This design was run with a modified .lib file in place of the original IHP SG13G2 PDK's. Gate delays, capacitances and power were changed (see the excerpt below), so these are not the results of the original IHP SG13G2. The PDK's .lef, .gds and wire RC files are unchanged.

$ cat src/rtl/ohs_boost_seq.sv
// ohs_boost_seq: run-time sequencer for the level-2 boost converter model.
// Produces the model step strobe (ce) from a programmable divider, the switch
// command (S1_pwm) from a PWM carrier counted in steps, and holds the plant
// coefficients behind a shadow/commit bank. In RUN a commit is deferred to the
// PWM period boundary, so a retune never tears a period.
//
// Ports:
//   aclk, reset           clock, async active-high reset
//   enable                level run request
//   cfg_valid/cfg_ready   config write handshake
//   cfg_addr, cfg_data    register address / write data
//   kL, kRL, kC, kR, vdc  active coefficients to the model
//   ce                    one-cycle model step strobe
//   S1_pwm                switch command, 1 = closed
//   period_start          ce of the first step of each PWM period
//   step_count            ce pulses since last entry to RUN
module ohs_boost_seq #(
  parameter int data_width = 32,
  parameter int cnt_width  = 16
) (
  input  logic                  aclk,
  input  logic                  reset,
  input  logic                  enable,
  input  logic                  cfg_valid,
  output logic                  cfg_ready,
  input  logic [3:0]            cfg_addr,
  input  logic [data_width-1:0] cfg_data,
  output logic [data_width-1:0] kL,
  output logic [data_width-1:0] kRL,
  output logic [data_width-1:0] kC,
  output logic [data_width-1:0] kR,
  output logic [data_width-1:0] vdc,
  output logic                  ce,
  output logic                  S1_pwm,
  output logic                  period_start,
  output logic [31:0]           step_count
);
  localparam logic [cnt_width-1:0] CNT_ONE = cnt_width'(1);
  localparam int DIV  = 0;
  localparam int PER  = 1;
  localparam int DUTY = 2;

  typedef enum logic {IDLE = 1'b0, RUN = 1'b1} state_t;
  state_t state_q, state_d;

  logic [4:0][data_width-1:0] coef_sh_q, coef_act_q;
  logic [2:0][cnt_width-1:0]  cnt_sh_q, cnt_act_q;
  logic                       pending_q, alive_q;
  logic [cnt_width-1:0]       div_cnt_q, div_cnt_d, pwm_cnt_q, pwm_cnt_d;
  logic                       ce_q, ce_d, s1_q, s1_d;
  logic [31:0]                step_q, step_d;

  logic                       hs, boundary, commit;
  logic [cnt_width-1:0]       div_eff, per_eff, div_new, div_nx;

  // alive_q keeps cfg_ready low until the first edge after reset releases
  assign cfg_ready = alive_q & ~pending_q;
  assign hs        = cfg_valid & cfg_ready;

  assign div_eff = (cnt_act_q[DIV] == '0) ? CNT_ONE : cnt_act_q[DIV];
  assign per_eff = (cnt_act_q[PER] == '0) ? CNT_ONE : cnt_act_q[PER];
  assign div_new = (cnt_sh_q[DIV]  == '0) ? CNT_ONE : cnt_sh_q[DIV];

  // The boundary edge ends the ce cycle of the last step in the period
  assign boundary = (state_q == RUN) & ce_q & (pwm_cnt_q >= per_eff - CNT_ONE);
  assign commit   = pending_q & ((state_q == IDLE) | (enable & boundary));

  // On a commit edge the divider already runs on the incoming divisor, so the
  // next ce lands exactly div_eff(new) cycles after the boundary ce.
  assign div_nx = commit ? div_new : div_eff;

  always_comb begin
    state_d   = state_q;
    div_cnt_d = div_cnt_q;
    pwm_cnt_d = pwm_cnt_q;
    step_d    = step_q;
    ce_d      = 1'b0;
    s1_d      = 1'b0;
    case (state_q)
      IDLE: begin
        div_cnt_d = '0;
        pwm_cnt_d = '0;
        step_d    = '0;
        if (enable) state_d = RUN;
      end
      RUN: begin
        if (!enable) begin
          state_d   = IDLE;
          div_cnt_d = '0;
          pwm_cnt_d = '0;
          step_d    = '0;
        end else begin
          ce_d      = (div_cnt_q >= div_nx - CNT_ONE);
          div_cnt_d = ce_d ? '0 : div_cnt_q + CNT_ONE;
          if (ce_q) pwm_cnt_d = boundary ? '0 : pwm_cnt_q + CNT_ONE;
          // pwm_cnt only moves at the end of a ce cycle, so this registered
          // compare holds one switch state for the whole following step
          s1_d   = (pwm_cnt_q < cnt_act_q[DUTY]);
          step_d = step_q + {31'd0, ce_d};
        end
      end
      default: state_d = IDLE;
    endcase
  end

  always_ff @(posedge aclk or posedge reset) begin
    if (reset) begin
      state_q    <= IDLE;
      coef_sh_q  <= '0;
      coef_act_q <= '0;
      cnt_sh_q   <= '0;
      cnt_act_q  <= '0;
      pending_q  <= 1'b0;
      alive_q    <= 1'b0;
      div_cnt_q  <= '0;
      pwm_cnt_q  <= '0;
      ce_q       <= 1'b0;
      s1_q       <= 1'b0;
      step_q     <= '0;
    end else begin
      state_q   <= state_d;
      alive_q   <= 1'b1;
      div_cnt_q <= div_cnt_d;
      pwm_cnt_q <= pwm_cnt_d;
      ce_q      <= ce_d;
      s1_q      <= s1_d;
      step_q    <= step_d;
      if (commit) begin
        coef_act_q <= coef_sh_q;
        cnt_act_q  <= cnt_sh_q;
        pending_q  <= 1'b0;
      end
      // hs needs cfg_ready, so it never coincides with a commit
      if (hs) begin
        case (cfg_addr)
          4'd0: coef_sh_q[0]   <= cfg_data;
          4'd1: coef_sh_q[1]   <= cfg_data;
          4'd2: coef_sh_q[2]   <= cfg_data;
          4'd3: coef_sh_q[3]   <= cfg_data;
          4'd4: coef_sh_q[4]   <= cfg_data;
          4'd5: cnt_sh_q[DIV]  <= cfg_data[cnt_width-1:0];
          4'd6: cnt_sh_q[PER]  <= cfg_data[cnt_width-1:0];
          4'd7: cnt_sh_q[DUTY] <= cfg_data[cnt_width-1:0];
          4'd8: pending_q      <= 1'b1;
          default: ;
        endcase
      end
    end
  end

  assign kL           = coef_act_q[0];
  assign kRL          = coef_act_q[1];
  assign kC           = coef_act_q[2];
  assign kR           = coef_act_q[3];
  assign vdc          = coef_act_q[4];
  assign ce           = ce_q;
  assign S1_pwm       = s1_q;
  assign period_start = ce_q & (pwm_cnt_q == '0);
  assign step_count   = step_q;

endmodule

$ cat config.mk
export PLATFORM = ihp-sg13g2
export DESIGN_NAME = ohs_boost_seq
export DESIGN_NICKNAME = d
export VERILOG_FILES = /design/src/rtl/ohs_boost_seq.sv
export SDC_FILE = /design/constraint.sdc
export NUM_CORES = 1
export LEC_CHECK = 0
export ABC_AREA = 1
export BUFFER_PORTS_ARGS = -buffer_cell sg13g2_buf_2
export CAP_MARGIN = 20
export CORE_MARGIN = 22
export CORE_UTILIZATION = 52
export CTS_CLUSTER_SIZE = 8
export DETAILED_ROUTE_END_ITERATION = 8
export GPL_ROUTABILITY_DRIVEN = 1
export LIB_FILES = /design/modified/sg13g2_stdcell_typ_1p20V_25C.lib
export PLACE_DENSITY = 0.78
export SYNTH_ARGS = -nofsm -noshare
export SYNTH_HDL_FRONTEND = slang
export SYNTH_SLANG_ARGS = --single-unit
$ cat constraint.sdc
create_clock -name aclk -period 5.76 [get_ports aclk]
set_input_delay 0 -clock aclk [delete_from_list [all_inputs] [get_ports aclk]]
set_output_delay 0 -clock aclk [all_outputs]
set_load 0.05 [all_outputs]
$ cat ihp-sg13g2_excerpts/config.mk
# Excerpt of ihp-sg13g2/config.mk
# A value set with ?= is a default, which the design's own settings replace.
export DONT_USE_CELLS += \
sg13g2_lgcp_1 \
sg13g2_sighold \
sg13g2_slgcp_1 \
sg13g2_dfrbp_2
export IO_PLACER_V ?= Metal2
export IO_PLACER_H ?= Metal3
export CORE_MARGIN ?= 17.5
export PLACE_DENSITY ?= 0.65
export MIN_ROUTING_LAYER    ?= Metal2
export MAX_ROUTING_LAYER    ?= Metal5
$ cat ihp-sg13g2_excerpts/tech.lef
# Excerpt of ihp-sg13g2/lef/sg13g2_tech.lef
LAYER Metal1
  TYPE ROUTING ;
  DIRECTION HORIZONTAL ;
  PITCH 0.42 ;
  WIDTH 0.16 ;
END Metal1
LAYER Metal2
  TYPE ROUTING ;
  DIRECTION VERTICAL ;
  PITCH 0.48 ;
  WIDTH 0.20 ;
END Metal2
LAYER Metal3
  TYPE ROUTING ;
  DIRECTION HORIZONTAL ;
  PITCH 0.42 ;
  WIDTH 0.20 ;
END Metal3
LAYER Metal4
  TYPE ROUTING ;
  DIRECTION VERTICAL ;
  PITCH 0.48 ;
  WIDTH 0.20 ;
END Metal4
LAYER Metal5
  TYPE ROUTING ;
  DIRECTION HORIZONTAL ;
  PITCH 0.42 ;
  WIDTH 0.20 ;
END Metal5
# Excerpt of ihp-sg13g2/lef/sg13g2_stdcell.lef
SITE CoreSite
  CLASS CORE ;
  SIZE 0.48 BY 3.78 ;
END CoreSite
$ cat ihp-sg13g2_excerpts/setRC.tcl
# Excerpt of ihp-sg13g2/setRC.tcl
# Resistance in kohm and capacitance in pF, per um of wire. Final timing uses extracted values instead.
set_layer_rc -layer Metal2 -resistance 2.53519E-03 -capacitance 1.69121E-04
set_layer_rc -layer Metal3 -resistance 1.54329E-03 -capacitance 1.82832E-04
set_layer_rc -layer Metal4 -resistance 6.31424E-04 -capacitance 1.66454E-04
set_layer_rc -layer Metal5 -resistance 6.84051E-04 -capacitance 8.57431E-05
set_wire_rc -signal -resistance 2.07259E-03 -capacitance 1.73072E-04
set_wire_rc -clock -resistance 2.48603E-03 -capacitance 1.44812E-04
$ cat ihp-sg13g2_excerpts/modified/cells.lib
/* modified .lib (not the original values) */
/* Excerpt of the modified library that the flow read. It holds, for a selection of cell families,
   the type with the most instances after synthesis of run 1. It also covers part of the worst setup
   path after synthesis of run 1. Some of that path's arcs have their delay table, with only the
   index points near the path's slews and loads. The other tables are samples, cut to their first
   index points. Everything else is left out. */
/* /design/modified/sg13g2_stdcell_typ_1p20V_25C.lib (modified) */
library (sg13g2_stdcell_typ_1p20V_25C) {
  delay_model : table_lookup;
  capacitive_load_unit (1,pf);
  leakage_power_unit : "1pW";
  time_unit : "1ns";
  voltage_unit : "1V";
  nom_voltage : 1.2;
  power_lut_template (POWER_7x7ds1) {
    variable_1 : input_transition_time;
    variable_2 : total_output_net_capacitance;
  }
  lu_table_template (TIMING_DELAY_7x7ds1) {
    variable_1 : input_net_transition;
    variable_2 : total_output_net_capacitance;
  }
  power_lut_template (passive_POWER_7x1ds1) {
    variable_1 : input_transition_time;
  }
  cell (sg13g2_a21oi_1) {
    area : 9.072;
    cell_leakage_power : 66.3967;
    pin (Y) {
      direction : "output";
      function : "!((A1*A2)+B1)";
      timing () {
        related_pin : "A1";
        timing_sense : negative_unate;
        timing_type : combinational;
        cell_rise (TIMING_DELAY_7x7ds1) {
          index_1 ("0.0186, 0.0966, 0.174");
          index_2 ("0.001, 0.0234, 0.039");
          values ( \
            "0.0384664, 0.146536, 0.220364", \
            "0.0595712, 0.173153, 0.247328", \
            "0.071124, 0.195531, 0.270649" \
          );
        }
      }
    }
    pin (A1) {
      direction : "input";
      capacitance : 0.00319476;
    }
    pin (A2) {
      direction : "input";
      capacitance : 0.00323246;
    }
    pin (B1) {
      direction : "input";
      capacitance : 0.00305099;
    }
  }
  cell (sg13g2_and3_1) {
    area : 12.7008;
    cell_leakage_power : 167.195;
    pin (X) {
      direction : "output";
      function : "(A*B*C)";
      timing () {
        related_pin : "A";
        timing_sense : positive_unate;
        timing_type : combinational;
        cell_rise (TIMING_DELAY_7x7ds1) {
          index_1 ("0.0186, 0.0966");
          index_2 ("0.001, 0.0234, 0.039");
          values ( \
            "0.0800114, 0.147302, 0.186429", \
            "0.108313, 0.176058, 0.215441" \
          );
        }
      }
    }
    pin (A) {
      direction : "input";
      capacitance : 0.00205393;
    }
    pin (B) {
      direction : "input";
      capacitance : 0.00203667;
    }
    pin (C) {
      direction : "input";
      capacitance : 0.00204321;
    }
  }
  cell (sg13g2_buf_1) {
    area : 7.2576;
    cell_leakage_power : 110.317;
    pin (X) {
      direction : "output";
      function : "A";
    }
    pin (A) {
      direction : "input";
      capacitance : 0.00212759;
    }
  }
  cell (sg13g2_buf_16) {
    area : 45.36;
    pin (X) {
      direction : "output";
      function : "A";
      timing () {
        related_pin : "A";
        timing_sense : positive_unate;
        timing_type : combinational;
        cell_rise (TIMING_DELAY_7x7ds1) {
          index_1 ("0.0186, 0.0966");
          index_2 ("0.001, 0.3744");
          values ( \
            "0.0402981, 0.0935582", \
            "0.0673992, 0.121519" \
          );
        }
      }
    }
    pin (A) {
      direction : "input";
      capacitance : 0.0160269;
    }
  }
  cell (sg13g2_dfrbpq_1) {
    area : 48.9888;
    cell_leakage_power : 592.199;
    pin (Q) {
      direction : "output";
      function : "IQ";
      timing () {
        related_pin : "CLK";
        timing_sense : non_unate;
        timing_type : rising_edge;
        cell_rise (TIMING_DELAY_7x7ds1) {
          index_1 ("0.0186, 0.0966");
          index_2 ("0.001, 0.0234, 0.039");
          values ( \
            "0.190701, 0.270298, 0.323144", \
            "0.236537, 0.316836, 0.369823" \
          );
        }
      }
    }
    pin (CLK) {
      direction : "input";
      capacitance : 0.00218805;
      internal_power () {
        rise_power (passive_POWER_7x1ds1) {
          index_1 ("0.0186, 0.0966");
          values ( \
            "0.0129248, 0.0124728" \
          );
        }
      }
    }
    pin (D) {
      direction : "input";
      capacitance : 0.0011215;
    }
    pin (RESET_B) {
      direction : "input";
      capacitance : 0.00401846;
    }
    ff (IQ,IQN) {
      clear : "RESET_B'";
      clocked_on : "CLK";
      next_state : "D";
    }
  }
  cell (sg13g2_inv_1) {
    area : 5.4432;
    cell_leakage_power : 54.1828;
    pin (Y) {
      direction : "output";
      function : "!(A)";
    }
    pin (A) {
      direction : "input";
      capacitance : 0.00263805;
    }
  }
  cell (sg13g2_inv_4) {
    area : 10.8864;
    pin (Y) {
      direction : "output";
      function : "!(A)";
      timing () {
        related_pin : "A";
        timing_sense : negative_unate;
        timing_type : combinational;
        cell_rise (TIMING_DELAY_7x7ds1) {
          index_1 ("0.0186, 0.0966, 0.174");
          index_2 ("0.001, 0.0936, 0.156");
          values ( \
            "0.0128667, 0.0649954, 0.0984183", \
            "0.0239208, 0.0976545, 0.132371", \
            "0.0292376, 0.123462, 0.162351" \
          );
        }
      }
    }
    pin (A) {
      direction : "input";
      capacitance : 0.0103234;
    }
  }
  cell (sg13g2_mux2_1) {
    area : 18.144;
    cell_leakage_power : 187.218;
    pin (X) {
      direction : "output";
      function : "(!S*A0)+(S*A1)";
      timing () {
        related_pin : "A0";
        timing_sense : positive_unate;
        timing_type : combinational;
        cell_rise (TIMING_DELAY_7x7ds1) {
          index_1 ("0.0186, 0.0966, 0.174");
          index_2 ("0.001, 0.0234, 0.039");
          values ( \
            "0.0917597, 0.173782, 0.225339", \
            "0.133007, 0.215416, 0.267085", \
            "0.161076, 0.244522, 0.296357" \
          );
        }
      }
      internal_power () {
        related_pin : "S";
        rise_power (POWER_7x7ds1) {
          index_1 ("0.0186, 0.0966, 0.174");
          index_2 ("0.001, 0.0234");
          values ( \
            "0.0143413, 0.0149426", \
            "0.014197, 0.0147678", \
            "0.0141477, 0.0146067" \
          );
        }
      }
    }
    pin (A0) {
      direction : "input";
      capacitance : 0.00261372;
    }
    pin (A1) {
      direction : "input";
      capacitance : 0.00271153;
    }
    pin (S) {
      direction : "input";
      capacitance : 0.00474729;
    }
  }
  cell (sg13g2_nand2_1) {
    area : 7.2576;
    cell_leakage_power : 77.9958;
    pin (Y) {
      direction : "output";
      function : "!(A*B)";
      timing () {
        related_pin : "A";
        timing_sense : negative_unate;
        timing_type : combinational;
        cell_rise (TIMING_DELAY_7x7ds1) {
          index_1 ("0.0186, 0.0966");
          index_2 ("0.001, 0.0234, 0.039");
          values ( \
            "0.016357, 0.0625394, 0.0936691", \
            "0.031468, 0.0932494, 0.12549" \
          );
        }
      }
      internal_power () {
        related_pin : "B";
        rise_power (POWER_7x7ds1) {
          index_1 ("0.0186, 0.0966, 0.174");
          index_2 ("0.001, 0.0234, 0.039");
          values ( \
            "0.00293477, 0.00315674, 0.00311961", \
            "0.00270525, 0.00295194, 0.00295975", \
            "0.00288029, 0.00285916, 0.00291499" \
          );
        }
      }
    }
    pin (A) {
      direction : "input";
      capacitance : 0.00328996;
    }
    pin (B) {
      direction : "input";
      capacitance : 0.00339506;
    }
  }
  cell (sg13g2_nand4_1) {
    area : 10.8864;
    pin (Y) {
      direction : "output";
      function : "!(A*B*C*D)";
      timing () {
        related_pin : "A";
        timing_sense : negative_unate;
        timing_type : combinational;
        cell_fall (TIMING_DELAY_7x7ds1) {
          index_1 ("0.0186, 0.0966");
          index_2 ("0.001, 0.0234");
          values ( \
            "0.0411424, 0.170071", \
            "0.0599643, 0.194041" \
          );
        }
      }
    }
    pin (A) {
      direction : "input";
      capacitance : 0.00327297;
    }
    pin (B) {
      direction : "input";
      capacitance : 0.00343179;
    }
    pin (C) {
      direction : "input";
      capacitance : 0.00345314;
    }
    pin (D) {
      direction : "input";
      capacitance : 0.00341925;
    }
  }
  cell (sg13g2_nor2_1) {
    area : 7.2576;
    cell_leakage_power : 52.2418;
    pin (Y) {
      direction : "output";
      function : "!(A+B)";
    }
    pin (A) {
      direction : "input";
      capacitance : 0.00316231;
    }
    pin (B) {
      direction : "input";
      capacitance : 0.00303582;
    }
  }
  cell (sg13g2_nor2b_2) {
    area : 12.7008;
    pin (Y) {
      direction : "output";
      function : "!(A+!B_N)";
      timing () {
        related_pin : "A";
        timing_sense : negative_unate;
        timing_type : combinational;
        cell_rise (TIMING_DELAY_7x7ds1) {
          index_1 ("0.0186, 0.0966, 0.174, 0.3294");
          index_2 ("0.001, 0.0468");
          values ( \
            "0.0298002, 0.16191", \
            "0.0497661, 0.196176", \
            "0.0598521, 0.228747", \
            "0.0738669, 0.284854" \
          );
        }
      }
    }
    pin (A) {
      direction : "input";
      capacitance : 0.00589852;
    }
    pin (B_N) {
      direction : "input";
      capacitance : 0.00278769;
    }
  }
  cell (sg13g2_o21ai_1) {
    area : 9.072;
    cell_leakage_power : 122.841;
    pin (Y) {
      direction : "output";
      function : "!((A1+A2)*B1)";
      timing () {
        related_pin : "A1";
        timing_sense : negative_unate;
        timing_type : combinational;
        cell_rise (TIMING_DELAY_7x7ds1) {
          index_1 ("0.0186, 0.0966");
          index_2 ("0.001, 0.0234, 0.039");
          values ( \
            "0.0554784, 0.18561, 0.274717", \
            "0.0791391, 0.212507, 0.301848" \
          );
        }
      }
    }
    pin (A1) {
      direction : "input";
      capacitance : 0.00397843;
    }
    pin (A2) {
      direction : "input";
      capacitance : 0.00394191;
    }
    pin (B1) {
      direction : "input";
      capacitance : 0.00378736;
    }
  }
  cell (sg13g2_or2_1) {
    area : 9.072;
    cell_leakage_power : 79.2775;
    pin (X) {
      direction : "output";
      function : "(A+B)";
      timing () {
        related_pin : "A";
        timing_sense : positive_unate;
        timing_type : combinational;
        cell_rise (TIMING_DELAY_7x7ds1) {
          index_1 ("0.0186, 0.0966, 0.174");
          index_2 ("0.001, 0.0234, 0.039");
          values ( \
            "0.0450934, 0.0978728, 0.132619", \
            "0.0748243, 0.128022, 0.162811", \
            "0.0939976, 0.147891, 0.182647" \
          );
        }
      }
    }
    pin (A) {
      direction : "input";
      capacitance : 0.00271563;
    }
    pin (B) {
      direction : "input";
      capacitance : 0.00252683;
    }
  }
  cell (sg13g2_tiehi) {
    area : 7.2576;
    cell_leakage_power : 39.4849;
    pin (L_HI) {
      direction : "output";
      function : "1";
    }
  }
  cell (sg13g2_xnor2_1) {
    area : 14.5152;
    cell_leakage_power : 128.546;
    pin (Y) {
      direction : "output";
      function : "!(A^B)";
      timing () {
        related_pin : "A";
        timing_sense : non_unate;
        timing_type : combinational;
        cell_rise (TIMING_DELAY_7x7ds1) {
          index_1 ("0.0186, 0.0966, 0.174");
          index_2 ("0.001, 0.0234, 0.039");
          values ( \
            "0.069083, 0.236747, 0.350961", \
            "0.104061, 0.2776, 0.392276", \
            "0.12579, 0.312886, 0.428553" \
          );
        }
      }
    }
    pin (A) {
      direction : "input";
      capacitance : 0.00601532;
    }
    pin (B) {
      direction : "input";
      capacitance : 0.00544449;
    }
  }
}
(results with the modified .lib)
Word-level counts from Yosys, hierarchy flattened

Index checks and enable logic that the tools add are counted.

Output and inout port bits: 196
Input port bits: 40
Flip-flop bits (word level): 485

Order comparisons: 3
Bitwise operators: 10
Add/sub/neg operators: 5
Reductions and logical operators: 13
Equal/unequal tests: 9
Muxes and demuxes: 21

Operator list:

| operator                | count |
|---|---|
| $mux W16                | 9 |
| $logic_not A16 Y1       | 4 |
| $pmux W16 S2            | 2 |
| $pmux W32 S2            | 1 |
| $add A16 B1 Y16 const B | 2 |
| $add A32 B1 Y32         | 1 |
| $ge A16 B16 Y1          | 2 |
| $mux W32                | 1 |
| $sub A16 B1 Y16 const B | 2 |
| $eq A4 B3 Y1 const B    | 4 |
| $lt A16 B16 Y1          | 1 |
| $reduce_and A2 Y1       | 8 |
| $eq A4 B2 Y1 const B    | 2 |
| $mux W1                 | 8 |
| $and A1 B1 Y1           | 7 |
| $eq A4 B1 Y1 const B    | 1 |
| $eq A4 B4 Y1 const B    | 1 |
| $logic_not A4 Y1        | 1 |
| $ne A3 B2 Y1 const B    | 1 |
| $not A1 Y1              | 2 |
| $or A1 B1 Y1            | 1 |

Longest topological paths before layout

Gate-level depths: netlist of run 1.

Word-level depth: 14
Mapped depth: 70
Mapped depth without buffers: 62

Worst setup path before layout of run 1

No wires, ideal clock.

Path kind: flip-flop to flip-flop
Start point: register cnt_act_q[22] in the netlist's numbering
End point: register step_q[31], in the netlist step_count[31]
Setup time: 0.143 ns
Buffers on the path: 12
Stages on the path, launching flop included: 59
Arrival time: 3.783 ns
Slack: 1.834 ns
Period minus slack after synthesis: 3.926 ns
Cells stage by stage: dfrbpq_1 > buf_16 > inv_8 > nand3_1 > nor2_2 > nand3_1 > buf_4 > nand2b_2 > inv_4 > nand2_2 > inv_4 > nand2_2 > or2_1 > a21o_1 > nand2_1 > nand4_1 > nor2_2 > nand2_2 > (+23 left out) > nand4_1 > nor2b_2 > buf_4 > nand4_1 > nor2b_2 > buf_8 > nand4_1 > nor2b_2 > buf_8 > nand4_1 > buf_4 > nor2b_2 > nand4_1 > nor2b_2 > buf_4 > nand4_1 > nand2_1 > nor2b_2

Cells in the longest elaborated chain, start to end: 14

Ends and longest elaborated chain:

| item                   | line | text |
|---|---|---|
| from (decl)            | 47   | `logic [2:0][cnt_width-1:0] cnt_sh_q, cnt_act_q;` |
| from (signal assigned) | 130  | `cnt_act_q <= cnt_sh_q;` |
| $logic_not A16 Y1      | 61   | `assign per_eff = (cnt_act_q[PER] == '0) ? CNT_ONE : cnt_act_q[PER];` |
| $mux W16 *             | 61   |  |
| $sub A16 B1 Y16 *      | 65   | `assign boundary = (state_q == RUN) & ce_q & (pwm_cnt_q >= per_eff - CNT_ONE);` |
| $ge A16 B16 Y1 *       | 65   |  |
| $and A1 B1 Y1 *        | 65   |  |
| $and A1 B1 Y1 *        | 66   | `assign commit = pending_q & ((state_q == IDLE) \| (enable & boundary));` |
| $or A1 B1 Y1 *         | 66   |  |
| $and A1 B1 Y1 *        | 66   |  |
| $mux W16 *             | 70   | `assign div_nx = commit ? div_new : div_eff;` |
| $sub A16 B1 Y16 *      | 93   | `ce_d = (div_cnt_q >= div_nx - CNT_ONE);` |
| $ge A16 B16 Y1 *       | 93   |  |
| $add A32 B1 Y32 *      | 99   | `step_d = step_q + {31'd0, ce_d};` |
| $mux W32 *             | 87   | `if (!enable) begin` |
| $pmux W32 S2 *         | 79   | `case (state_q)` |
| net step_d[31]         | 51   | `logic [31:0] step_q, step_d;` |
| to (signal assigned)   | 127  | `step_q <= step_d;` |
| to (decl)              | 51   |  |

The timed path passes the listed nets; every way through them passes the cells marked *.
A chain may end at the register's enable or synchronous reset.

Final worst setup path of run 1

Start point: register cnt_act_q[22] in the netlist's numbering
End point: register step_q[29], in the netlist step_count[29]

The elaborated chain is that of the path after synthesis.

The excerpt's cells in the synthesized netlist of run 1

Cells by type:

| cell type                     | count | total area (um2) |
|---|---|---|
| dfrbpq_1                      | 485   | 23759.6 |
| nand2_1                       | 405   | 2939.3 |
| o21ai_1                       | 266   | 2413.2 |
| inv_1                         | 199   | 1083.2 |
| mux2_1                        | 193   | 3501.8 |
| buf_1                         | 93    | 675.0 |
| nor2_1                        | 36    | 261.3 |
| nand4_1                       | 28    | 304.8 |
| a21oi_1                       | 22    | 199.6 |
| xnor2_1                       | 8     | 116.1 |
| and3_1                        | 8     | 101.6 |
| nor2b_2                       | 8     | 101.6 |
| or2_1                         | 7     | 63.5 |
| inv_4                         | 4     | 43.5 |
| buf_16                        | 1     | 45.4 |
| tiehi                         | 1     | 7.3 |
| types not in the excerpt (18) | 213   | 2282.5 |
| all cells                     | 1977  | 37899.1 |

Slew, load and delay along the worst setup path after synthesis of run 1

No wires, ideal clock.

Path kind: flip-flop to flip-flop
Launch clock arrival: 0.0000 ns

Arc by arc:

| cell type      | arc      | edges        | input transition (ns) | load (pF) | cell delay (ns) | arrival at the output (ns) |
|---|---|---|---|---|---|---|
| dfrbpq_1       | CLK to Q | rise to rise | 0.0000                | 0.0163    | 0.2340          | 0.2340 |
| buf_16         | A to X   | rise to rise | 0.0926                | 0.0335    | 0.0707          | 0.3047 |
| inv_8          | A to Y   | rise to fall | 0.0185                | 0.0095    | 0.0142          | 0.3189 |
| nand3_1        | C to Y   | fall to rise | 0.0079                | 0.0086    | 0.0349          | 0.3538 |
| nor2_2         | A to Y   | rise to fall | 0.0378                | 0.0053    | 0.0348          | 0.3886 |
| nand3_1        | B to Y   | fall to rise | 0.0225                | 0.0036    | 0.0277          | 0.4163 |
| buf_4          | A to X   | rise to rise | 0.0250                | 0.0232    | 0.0666          | 0.4828 |
| nand2b_2       | B to Y   | rise to fall | 0.0291                | 0.0198    | 0.0528          | 0.5356 |
| inv_4          | A to Y   | fall to rise | 0.0524                | 0.0163    | 0.0278          | 0.5634 |
| nand2_2        | A to Y   | rise to fall | 0.0231                | 0.0134    | 0.0407          | 0.6041 |
| inv_4          | A to Y   | fall to rise | 0.0398                | 0.0199    | 0.0277          | 0.6318 |
| nand2_2        | A to Y   | rise to fall | 0.0242                | 0.0122    | 0.0391          | 0.6708 |
| (+35 left out) | --       | --           | --                    | --        | --              | -- |
| nand4_1        | A to Y   | rise to fall | 0.0175                | 0.0116    | 0.1017          | 3.0584 |
| nor2b_2        | A to Y   | fall to rise | 0.1322                | 0.0082    | 0.0790          | 3.1374 |
| buf_8          | A to X   | rise to rise | 0.0682                | 0.0168    | 0.0620          | 3.1994 |
| nand4_1        | A to Y   | rise to fall | 0.0175                | 0.0033    | 0.0543          | 3.2537 |
| buf_4          | A to X   | fall to fall | 0.0732                | 0.0149    | 0.0708          | 3.3245 |
| nor2b_2        | A to Y   | fall to rise | 0.0204                | 0.0124    | 0.0631          | 3.3876 |
| nand4_1        | A to Y   | rise to fall | 0.0715                | 0.0141    | 0.1314          | 3.5190 |
| nor2b_2        | A to Y   | fall to rise | 0.1502                | 0.0036    | 0.0660          | 3.5851 |
| buf_4          | A to X   | rise to rise | 0.0543                | 0.0206    | 0.0764          | 3.6614 |
| nand4_1        | A to Y   | rise to fall | 0.0281                | 0.0032    | 0.0564          | 3.7178 |
| nand2_1        | A to Y   | fall to rise | 0.0794                | 0.0061    | 0.0413          | 3.7592 |
| nor2b_2        | A to Y   | rise to fall | 0.0363                | 0.0011    | 0.0239          | 3.7830 |

Arrival time: 3.7830 ns
Data required time: 5.6166 ns
Slack: 1.8335 ns

(results with the modified .lib)
==> results of run 1 <==
[metrics by stage]
step                util (%)  cells  total power, mW  hold WS, ns  instance area, um^2
floorplan                  -   1977             7.25       0.0393                37900
global placement        55.4   2265             7.48       0.0955                40100
detailed placement      55.4   2265             7.52        0.102                40100
CTS                     60.9   2366             11.8      0.00735                44100
global route            60.9   2366             12.1       0.0154                44100
finish                  60.9   2366             11.8       0.0361                44100
[flip-flops by register name (all words and copies together) (netlist names)]
| name | cells |
|---|---|
| cnt_sh_q | 48 |
| pwm_cnt_q | 16 |
| vdc | 32 |
| state_q | 1 |
| pending_q | 1 |
| ce | 1 |
| kC | 32 |
| S1_pwm | 1 |
| kR | 32 |
| coef_sh_q | 160 |
| cnt_act_q | 48 |
| alive_q | 1 |
| kL | 32 |
| div_cnt_q | 16 |
| kRL | 32 |
| step_count | 32 |
[power by group]
group / total (mW) / switching [mW] / internal [mW]
logic: 1.23 / 0.678 / 0.551
registers: 6.29 / 0.198 / 6.09
clock network: 4.29 / 0.898 / 3.39
total: 11.8 / 1.77 / 10.0
[area by class of cell]
class | instances | area, um^2
repair buffers | 434 | 3750
tie cells | 1 | 7.26
multi-input cells | 1150 | 11700
fillers | 3398 | 28300
clock buffers | 82 | 3680
inverters | 214 | 1220
flip-flops and latches | 485 | 23800
[worst paths after layout]
| path | endpoint | slack (ns) | depth (start not counted) | startpoint |
|---|---|---|---|---|
| max reg2reg | step_count[29] | 0.67 | 50 | cnt_act_q[22] |
| min reg2reg | coef_sh_q[41] | 0.31 | 2 | coef_sh_q[41] |
| max in group asynchronous | coef_sh_q[150] | 4.64 | 9 | reset |
| min in group asynchronous | kL[14] | 0.06 | 2 | reset |
| max | step_count[29] | 0.67 | 50 | cnt_act_q[22] |
| min | cnt_sh_q[4] | 0.04 | 5 | cfg_addr[2] |
[synth_stat cells, types with 9 or more instances]
master | instances | area [um^2]
nand2_1 | 405 | 2940
o21ai_1 | 266 | 2410
buf_4 | 19 | 276
inv_2 | 10 | 72.6
nand4_1 | 28 | 305
nand3_1 | 85 | 771
a21oi_1 | 22 | 200
inv_1 | 199 | 1080
mux2_1 | 193 | 3500
dfrbpq_1 | 485 | 23800
nor2_1 | 36 | 261
nand2_2 | 13 | 142
buf_8 | 9 | 212
nand2b_1 | 27 | 245
a21o_1 | 9 | 114
buf_1 | 93 | 675
[what timing repair did]
| item | CTS | global route |
|---|---|---|
| setup buffers | 0 | 0 |
| endpoints found under the hold margin | 81 | 0 |
| setup endpoints to repair | 0 | 0 |
| hold buffers | 19 | 0 |
[metal layers]
metal   global-route usage [%]  vias to the layer above  wire (um)
Metal1                       -                     7607          -
Metal5                       0                        -          0
Metal4                   0.117                        0       2090
Metal2                    24.2                     7099      39200
Metal3                    15.2                      308      32300
[worst max-delay path, delay by kind of cell, from the launching register on]
family                 cells  cell delay (ns)
AOI/OAI and AO/OA          3             0.27
buffers and inverters      8             0.36
DFF                        1             0.29
and+or+nand+nor           39             3.99
[cell families (layout without fill, tap and decap cells)]
family | after synthesis | count (layout) | synth area share, %
AO/OA/AOI/OAI | 300 | 300 | 7.30
multiplexers | 193 | 193 | 9.24
other | 1 | 1 | 0.0191
AND/OR/NAND/NOR | 649 | 649 | 13.9
buffers and inverters | 341 | 730 | 6.52
flip-flops | 485 | 485 | 62.7
XOR/XNOR | 8 | 8 | 0.306
==> metrics, run 1 <==
top_reg_cell synth dfrbpq_1; relative slew slack roughly 84%; Crit path arrival time roughly 5.2 ns; sequential area share after synthesis 62.7%; Setup Viol. Count Final 0; commonest cells after routing, fill and taps aside dfrbpq_1 (485), nand2_1 (405), o21ai_1 (266), buf_2 (235), inv_1 (199); worst-margin pin slew between 0.4 and 0.5 ns; Netlist cell types 34; Worst setup SP type flip-flop; Data required, critical path between 5 and 6 ns; Most Frequent Cell on Critical Path nand4_1; CTS max path bufs 3; CTS tree done; post-route ant nets 0; setup TNS 0 ns; failing checks fanout limit; outcome finished with violations; # Taps 0; commonest non-fill, non-tap cell in the layout dfrbpq_1; share of cells above drive strength 1 15.2%; total wire length 73.6 mm; max-fanout violation count 1; yosys warns 1; H-tree level count 4; worst setup margin roughly 0.67 ns; DP Worst Slack around 0.85 ns; root buffer cell buf_8; Port Buf Inserts 235; number of diodes 0; Synth Register Bits 485; worst-path maximum fanout 8; Synth Area per Inst 19.2 um^2; core footprint 72400 um^2; pwr dens 268 nW/um^2; post-synth design cell area around 38000 um^2; Die W 314 um; Clock Latency Late Sink between 0.2 and 0.3 ns; antenna violations before repair 0; overall routing resource usage around a tenth; Synth Instances about 2000; Peak supply drop ~0.0045 V; DRT Pass-1 Iters 4; Clock Sinks 485; Period minus WS final between 5 and 6 ns; post-CTS sizing 0; Area Overhead vs Synth 16.3%; leakage power 1640 nW; slowest cell delay on critical path 0.29 ns; clock skew around 0.0038 ns; type of destination of the critical path flip-flop; clock transition at the registers of the reported paths ~0.02 ns; Final nets 2404; IO Count about 240; gr ovfl total 0; Setup Crit Path Kind flip-flop to flip-flop; via count ~15000; Initial Util between 50% and 60%; GPL Wtd Cong around 0.54; first-pass GRT wire length approximately 110 mm; HP Class input port to flip-flop; Mapped Nets slightly above 2000; Slowest-stage cell, CP dfrbpq_1; Final Hold Vio Count 0; Num CTS Buffers 78; row count 71; Die H roughly 310 um; HPWL after DPL 55.2 mm; pin count of the biggest net entering global routing 17; RSZ-0062 raised after global routing false; max-capacitance violation count 0; Iter 0 DRT Violations slightly below 900; vias in the first global route about 15000; Fmax slightly below 200 MHz; period utilization about nine tenths; vias per cell 6.35; drt drc 0; DR WL/cell about 31 um; max-slew violations 0; full die area about 99000 um^2
Power figures use the tool's default switching activity.
==> run 2, diff against run 1 <==
- ABC_AREA: 1 -> not set
- CORE_UTILIZATION: 52 -> 53
- clock period: 5.76 -> 4.1 ns (I/O delays scaled with it)
(results with the modified .lib)
==> run 2 against run 1 <==
Effect of this change: clock skew rose by 0.0048 ns; the run still ends with fanout limit unresolved; largest cell class unchanged; critical endpoint is now step_count[22]; cell area grew 4.1%; largest power group unchanged; clock power rose by 41%.
==> metrics, run 2 <==
share of the synthesized area in the top cell type 59.2%; GPL Wtd Cong 0.557; CTS max path bufs 3; Setup Viol. Count Final 0; Slowest-stage cell, CP dfrbpq_1; post-CTS sizing 0; leakage power between 1500 and 2000 nW; Mapped Nets between 1500 and 2000; Metal2 wire length about 40 mm; period utilization 80.8%; Worst setup SP type flip-flop; # Taps 0; gr busiest metal Metal2; fin util slightly above 60%; Switch Pwr roughly 2.5 mW; via count 15000; reg2reg start cnt_act_q[16]; clock share of power 35.8%; Synth Area per Inst around 22 um^2; H-tree level count 4; Most Frequent Cell on Critical Path or4_1; top_reg_cell synth dfrbpq_1; worst-margin pin slew roughly 0.76 ns; FF-to-FF setup slack just under 0.8 ns; GR Util Metal2 roughly a quarter; Fmax between 300 and 400 MHz; failing checks fanout limit; core footprint roughly 75000 um^2; max-capacitance violation count 0; type of destination of the critical path flip-flop; Critical Path, Cell by Cell or4_1 -> nor2_2 -> and4_1 -> mux2_2 -> nand2_1 -> or4_1 -> or4_1 -> nand2_1 -> buf_1 -> mux2_1 -> a22oi_1 -> nand4_1 -> a221oi_1 -> o21ai_1 -> buf_1 -> buf_1 -> or4_1 -> a21oi_2; Yosys top cell by area dfrbpq_1; CTS tree done; Post-CTS Repair Setup Buffers 0; Final Hold Vio Count 0; grt Metal4 use less than 1%; first-pass GRT wire length between 100 and 150 mm; row count 72; HP Class input port to flip-flop; Cells on Worst Hold Path 2; Data required, critical path 4.22 ns; largest registers coef_sh_q: 160 flops, cnt_act_q: 48 flops, cnt_sh_q: 48 flops; IO Count 236; post-synth design cell area ~40000 um^2; pin count of the biggest net entering global routing 17; RSZ-0062 raised after global routing false; Final nets 2214; Crit path max-delay family simple AND/OR/NAND/NOR gates; outcome finished with violations; Sw Ratio between 10% and 20%; final hold slack slightly above 0.03 ns; Metal4 wire length 2.46 mm; Area Overhead vs Synth 14.3%; Num CTS Buffers 78; Synth Register Bits approximately 490; commonest cells after routing, fill and taps aside dfrbpq_1 (485), mux2_1 (407), buf_2 (235), buf_1 (186), o21ai_1 (128); pwr dens around 370 nW/um^2; Flop pwr share ~53%; Clock Sinks between 400 and 500; drt drc 0; Largest Register coef_sh_q; setup TNS 0 ns; relative slew slack between 60% and 70%; Metal3 Use GR approximately 16%; DR WL Metal3 35.6 mm; commonest non-fill, non-tap cell in the layout dfrbpq_1; Clock Latency Late Sink between 0.2 and 0.3 ns; Die W 319 um; root buffer cell buf_8; antenna violations before repair 0; Min-Delay Startpoint cfg_data[10]; worst-path maximum fanout 8; top cell types by occurrence after synthesis dfrbpq_1 (485), mux2_1 (407), buf_1 (191); largest cells by area after synthesis dfrbpq_1 (59%), mux2_1 (18%), buf_1 (3.5%); Netlist cell types 37; sequential area share after synthesis about three fifths; HPWL after DPL 58.9 mm; gr ovfl total 0; yosys warns 1; final instance area 45900 um^2; Period minus WS final roughly 3.3 ns; number of diodes 0; total wire length between 70 and 80 mm; WHS Endpoint coef_sh_q[42]; Initial Util between 50% and 60%; Synth Instances 1866; reg-to-reg endpoint step_count[22]; overall routing resource usage 9.86%; combinational power share between 10% and 20%; clock skew 0.00863 ns; vias per cell between 6 and 7; max-fanout violation count 1; Crit path arrival time ~3.4 ns; full die area 102000 um^2; top-count cell post-synth dfrbpq_1; DR WL/cell roughly 36 um; Die H between 300 and 400 um; vias in the first global route between 15000 and 20000; worst r2r path cells 18; placed cell areas 41700 um^2; Cell Int Power 14.3 mW; Port Buf Inserts roughly 240; share of cells above drive strength 1 roughly 15%; max reg flops 160; DRT Pass-1 Iters 5; clock transition at the registers of the reported paths approximately 0.020 ns; post-route ant nets 0; Setup Crit Path Kind flip-flop to flip-flop; Iter 0 DRT Violations slightly below 900; Peak supply drop ~0.0054 V; max-slew violations 0; critical path buffer and inverter count 3; slowest cell delay on critical path 0.30 ns
## run 2: final cells by class
| cell class | count | area, um^2 |
|---|---|---|
| clock buffer | 82 | 3680 |
| fill | 3409 | 29000 |
| inverter | 55 | 301 |
| multi-input combinational | 1102 | 14200 |
| sequential | 485 | 23800 |
| tie | 1 | 7.26 |
| timing repair buffer | 451 | 3970 |
## run 2: worst register-to-register path, stage delays in order, from the launching register on
cell	delay [ns]
dfrbpq_1	0.30
or4_1	0.26
nor2_2	0.14
and4_1	0.26
mux2_2	0.19
nand2_1	0.04
or4_1	0.20
or4_1	0.23
nand2_1	0.11
buf_1	0.12
mux2_1	0.24
a22oi_1	0.10
nand4_1	0.10
a221oi_1	0.18
o21ai_1	0.20
buf_1	0.14
buf_1	0.12
or4_1	0.19
a21oi_2	0.06
## run 2: logic make-up after synthesis
logic type	after synthesis	synth area share [%]
XOR/XNOR	39	1.41
AND/OR/NAND/NOR	425	9.77
AO/OA/AOI/OAI	229	5.63
flip-flops	485	59.2
multiplexers	409	18.5
buffers and inverters	278	5.51
other	1	0.0181
## run 2: stage by stage
stage               setup slack (ns)  power [mW]  instances
global placement               0.986        10.7       2064
detailed placement             0.815        10.8       2064
floorplan                       1.24        10.4       1866
finish                         0.785        16.9       2176
CTS                            0.802        16.9       2176
global route                   0.551        17.2       2176
## run 2: what timing repair did
item | 4_1_cts | 5_1_grt
hold endpoints to repair | 107 | 0
endpoints found under the setup margin | 0 | 0
hold buffers | 30 | 0
## run 2: layer usage
layer | share of wire (%) | vias to the layer above
Metal5 | 0.053 | -
Metal4 | 3.1 | 8
Metal1 | - | 7411
Metal3 | 45 | 398
Metal2 | 51 | 7187
## run 2: worst max-delay path by stage
stage	endpoint	cells after the start	from	slack, ns
3_3_place_gp	step_count[21]	18	cnt_act_q[17]	0.99
5_1_grt	step_count[22]	18	cnt_act_q[30]	0.55
4_1_cts	step_count[22]	18	cnt_act_q[16]	0.80
6_report	step_count[22]	18	cnt_act_q[16]	0.79
2_1_floorplan	S1_pwm	1	reset	1.24
3_5_place_dp	step_count[21]	18	cnt_act_q[16]	0.82
## run 2: power by group through the flow
stage | clock, mW | sequential, mW | combinational, mW
5_1_grt | 6.22 | 8.94 | 2.04
4_1_cts | 6.05 | 8.89 | 1.93
2_1_floorplan | 0 | 9.17 | 1.20
3_5_place_dp | 0 | 8.91 | 1.89
6_report | 6.04 | 8.89 | 1.93
3_3_place_gp | 0 | 8.90 | 1.84
==> run 3, diff against run 2 <==
- CORE_UTILIZATION: 53 -> 58
- PLACE_DENSITY: 0.78 -> 0.82
- clock period: 4.1 -> 3.4 ns (I/O delays scaled with it)
(results with the modified .lib)
==> run 3 against run 2 <==
Effect of this change: the flow still finishes with violations (fanout limit); sequential power rose by 20%; flip-flop and latch count unchanged; wire length is 2.3% lower; cell area rose by 0.55%; worst hold slack better by 0.059 ns.
==> metrics, run 3 (synthesis gave the netlist of run 2 again) <==
outcome finished with violations; failing checks fanout limit; Num CTS Buffers a little under 80; period utilization 93.3%; Final nets roughly 2200; # Taps 0; Iter 0 DRT Violations roughly 840; root buffer cell buf_8; HP Class input port to flip-flop; vias in the first global route between 15000 and 20000; largest registers coef_sh_q: 160 flops, cnt_act_q: 48 flops, cnt_sh_q: 48 flops; type of destination of the critical path flip-flop; Worst setup SP type flip-flop; CTS tree done; gr ovfl total 0; Data required, critical path between 3 and 4 ns; Clock Sinks 485; fillcell total around 2800; worst-path maximum fanout 8; relative slew slack just over 70%; row count 69; vias per cell 6.83; Clock Latency Late Sink between 0.2 and 0.3 ns; core footprint around 70000 um^2; via count between 15000 and 20000; Setup Viol. Count Final 0; IO Count between 200 and 250; pin count of the biggest net entering global routing 17; max-slew violations 0; clock transition at the registers of the reported paths about 0.020 ns; max-capacitance violation count 0; HPWL after DPL ~58 mm; Final Hold Vio Count 0; worst-margin pin slew ~0.72 ns; Crit path arrival time between 3 and 4 ns; Period minus WS final between 3 and 4 ns; share of cells above drive strength 1 between 10% and 20%; number of diodes 0; leakage power 1410 nW; max-fanout violation count 1; full die area approximately 94000 um^2; commonest cells after routing, fill and taps aside dfrbpq_1 (485), mux2_1 (407), buf_2 (245), buf_1 (190), o21ai_1 (128); drt drc 0; DRT Pass-1 Iters 5; Port Buf Inserts around 240; worst setup margin between 0.2 and 0.25 ns; CTS max path bufs 3; pwr dens 441 nW/um^2; overall routing resource usage 10.4%; first-pass GRT wire length 116 mm; final hold slack between 0.08 and 0.09 ns; commonest non-fill, non-tap cell in the layout dfrbpq_1; Power, Total 20.3 mW; post-route ant nets 0; antenna violations before repair 0; Layout Cells excl Fill 2198; max reg flops 160; H-tree level count 4; Largest Register coef_sh_q; Multi-input gate area 14200 um^2; Die W ~310 um; Area Overhead vs Synth 14.9%; DP Worst Slack 0.165 ns; Peak supply drop approximately 0.011 V; GPL Wtd Cong around 0.57; Seq. cell area roughly 24000 um^2; total wire length between 70 and 80 mm; fin util between 60 and 70%; Fmax about 320 MHz; Initial Util 58.5%; Die H 307 um; placed cell count about 2100; DR WL/cell 34.9 um; Setup Crit Path Kind flip-flop to flip-flop; clock skew approximately 0.026 ns
==> run 3: cell count changes in the layout (fill, tap and decap cells not counted), sizes merged <==
cell / delta
buf: +15
dlygate4sd3: +7
==> run 3: power by group <==
group	switching (mW)	total [mW]	internal (mW)
logic	1.13	2.36	1.23
registers	0.367	10.7	10.3
clock network	1.52	7.26	5.74
==> run 3: path summary, 6_finish.rpt <==
kind,start,endpoint,slack [ns],cells after the start
min in group asynchronous,reset,kC[25],0.25,3
max in group asynchronous,reset,kR[13],2.24,9
min,enable,state_q,0.09,2
min reg2reg,cnt_sh_q[40],cnt_act_q[40],0.30,2
max,cnt_act_q[17],vdc[20],0.23,18
max reg2reg,cnt_act_q[17],vdc[20],0.23,18
==> run 3: routing by layer <==
layer   routed length, um  global-route usage, %
Metal4               2370                  0.123
Metal3              33700                   16.4
Metal5                 15                      0
Metal2              40600                   26.3
==> run 3: per-stage QoR <==
step,instance area [um^2],TNS [ns]
3_3_place_gp,41800,0
2_1_floorplan,40200,0
6_report,46100,0
3_5_place_dp,41800,0
5_1_grt,46100,-0.0354
4_1_cts,46000,0
==> run 3: cell type report <==
| cell class | count | area share (%) |
|---|---|---|
| clock buffers | 82 | 7.97 |
| flip-flops and latches | 485 | 51.5 |
| inverters | 55 | 0.653 |
| multi-input cells | 1102 | 30.7 |
| repair buffers | 473 | 9.15 |
| tie cells | 1 | 0.0157 |
==> run 3: worst max-delay path, stage by stage (launching register included) <==
cell and delay, ns:
dfrbpq_1 0.30, or4_1 0.26, nor2_2 0.14, and4_2 0.25, mux2_2 0.24, nand2_1 0.03, or4_1 0.10, nor4_2 0.07
nor2_2 0.10, buf_1 0.16, buf_1 0.14, buf_1 0.11, buf_1 0.12, buf_1 0.14, buf_1 0.15, buf_1 0.14
buf_1 0.16, buf_1 0.16, mux2_1 0.22
==> run 3: timing repair <==
action                     4_1_cts  5_1_grt
gates resized for setup          0        1
setup endpoints to repair        0       48
setup buffers                    0        9
hold buffers                    33        4
hold endpoints to repair       121       22
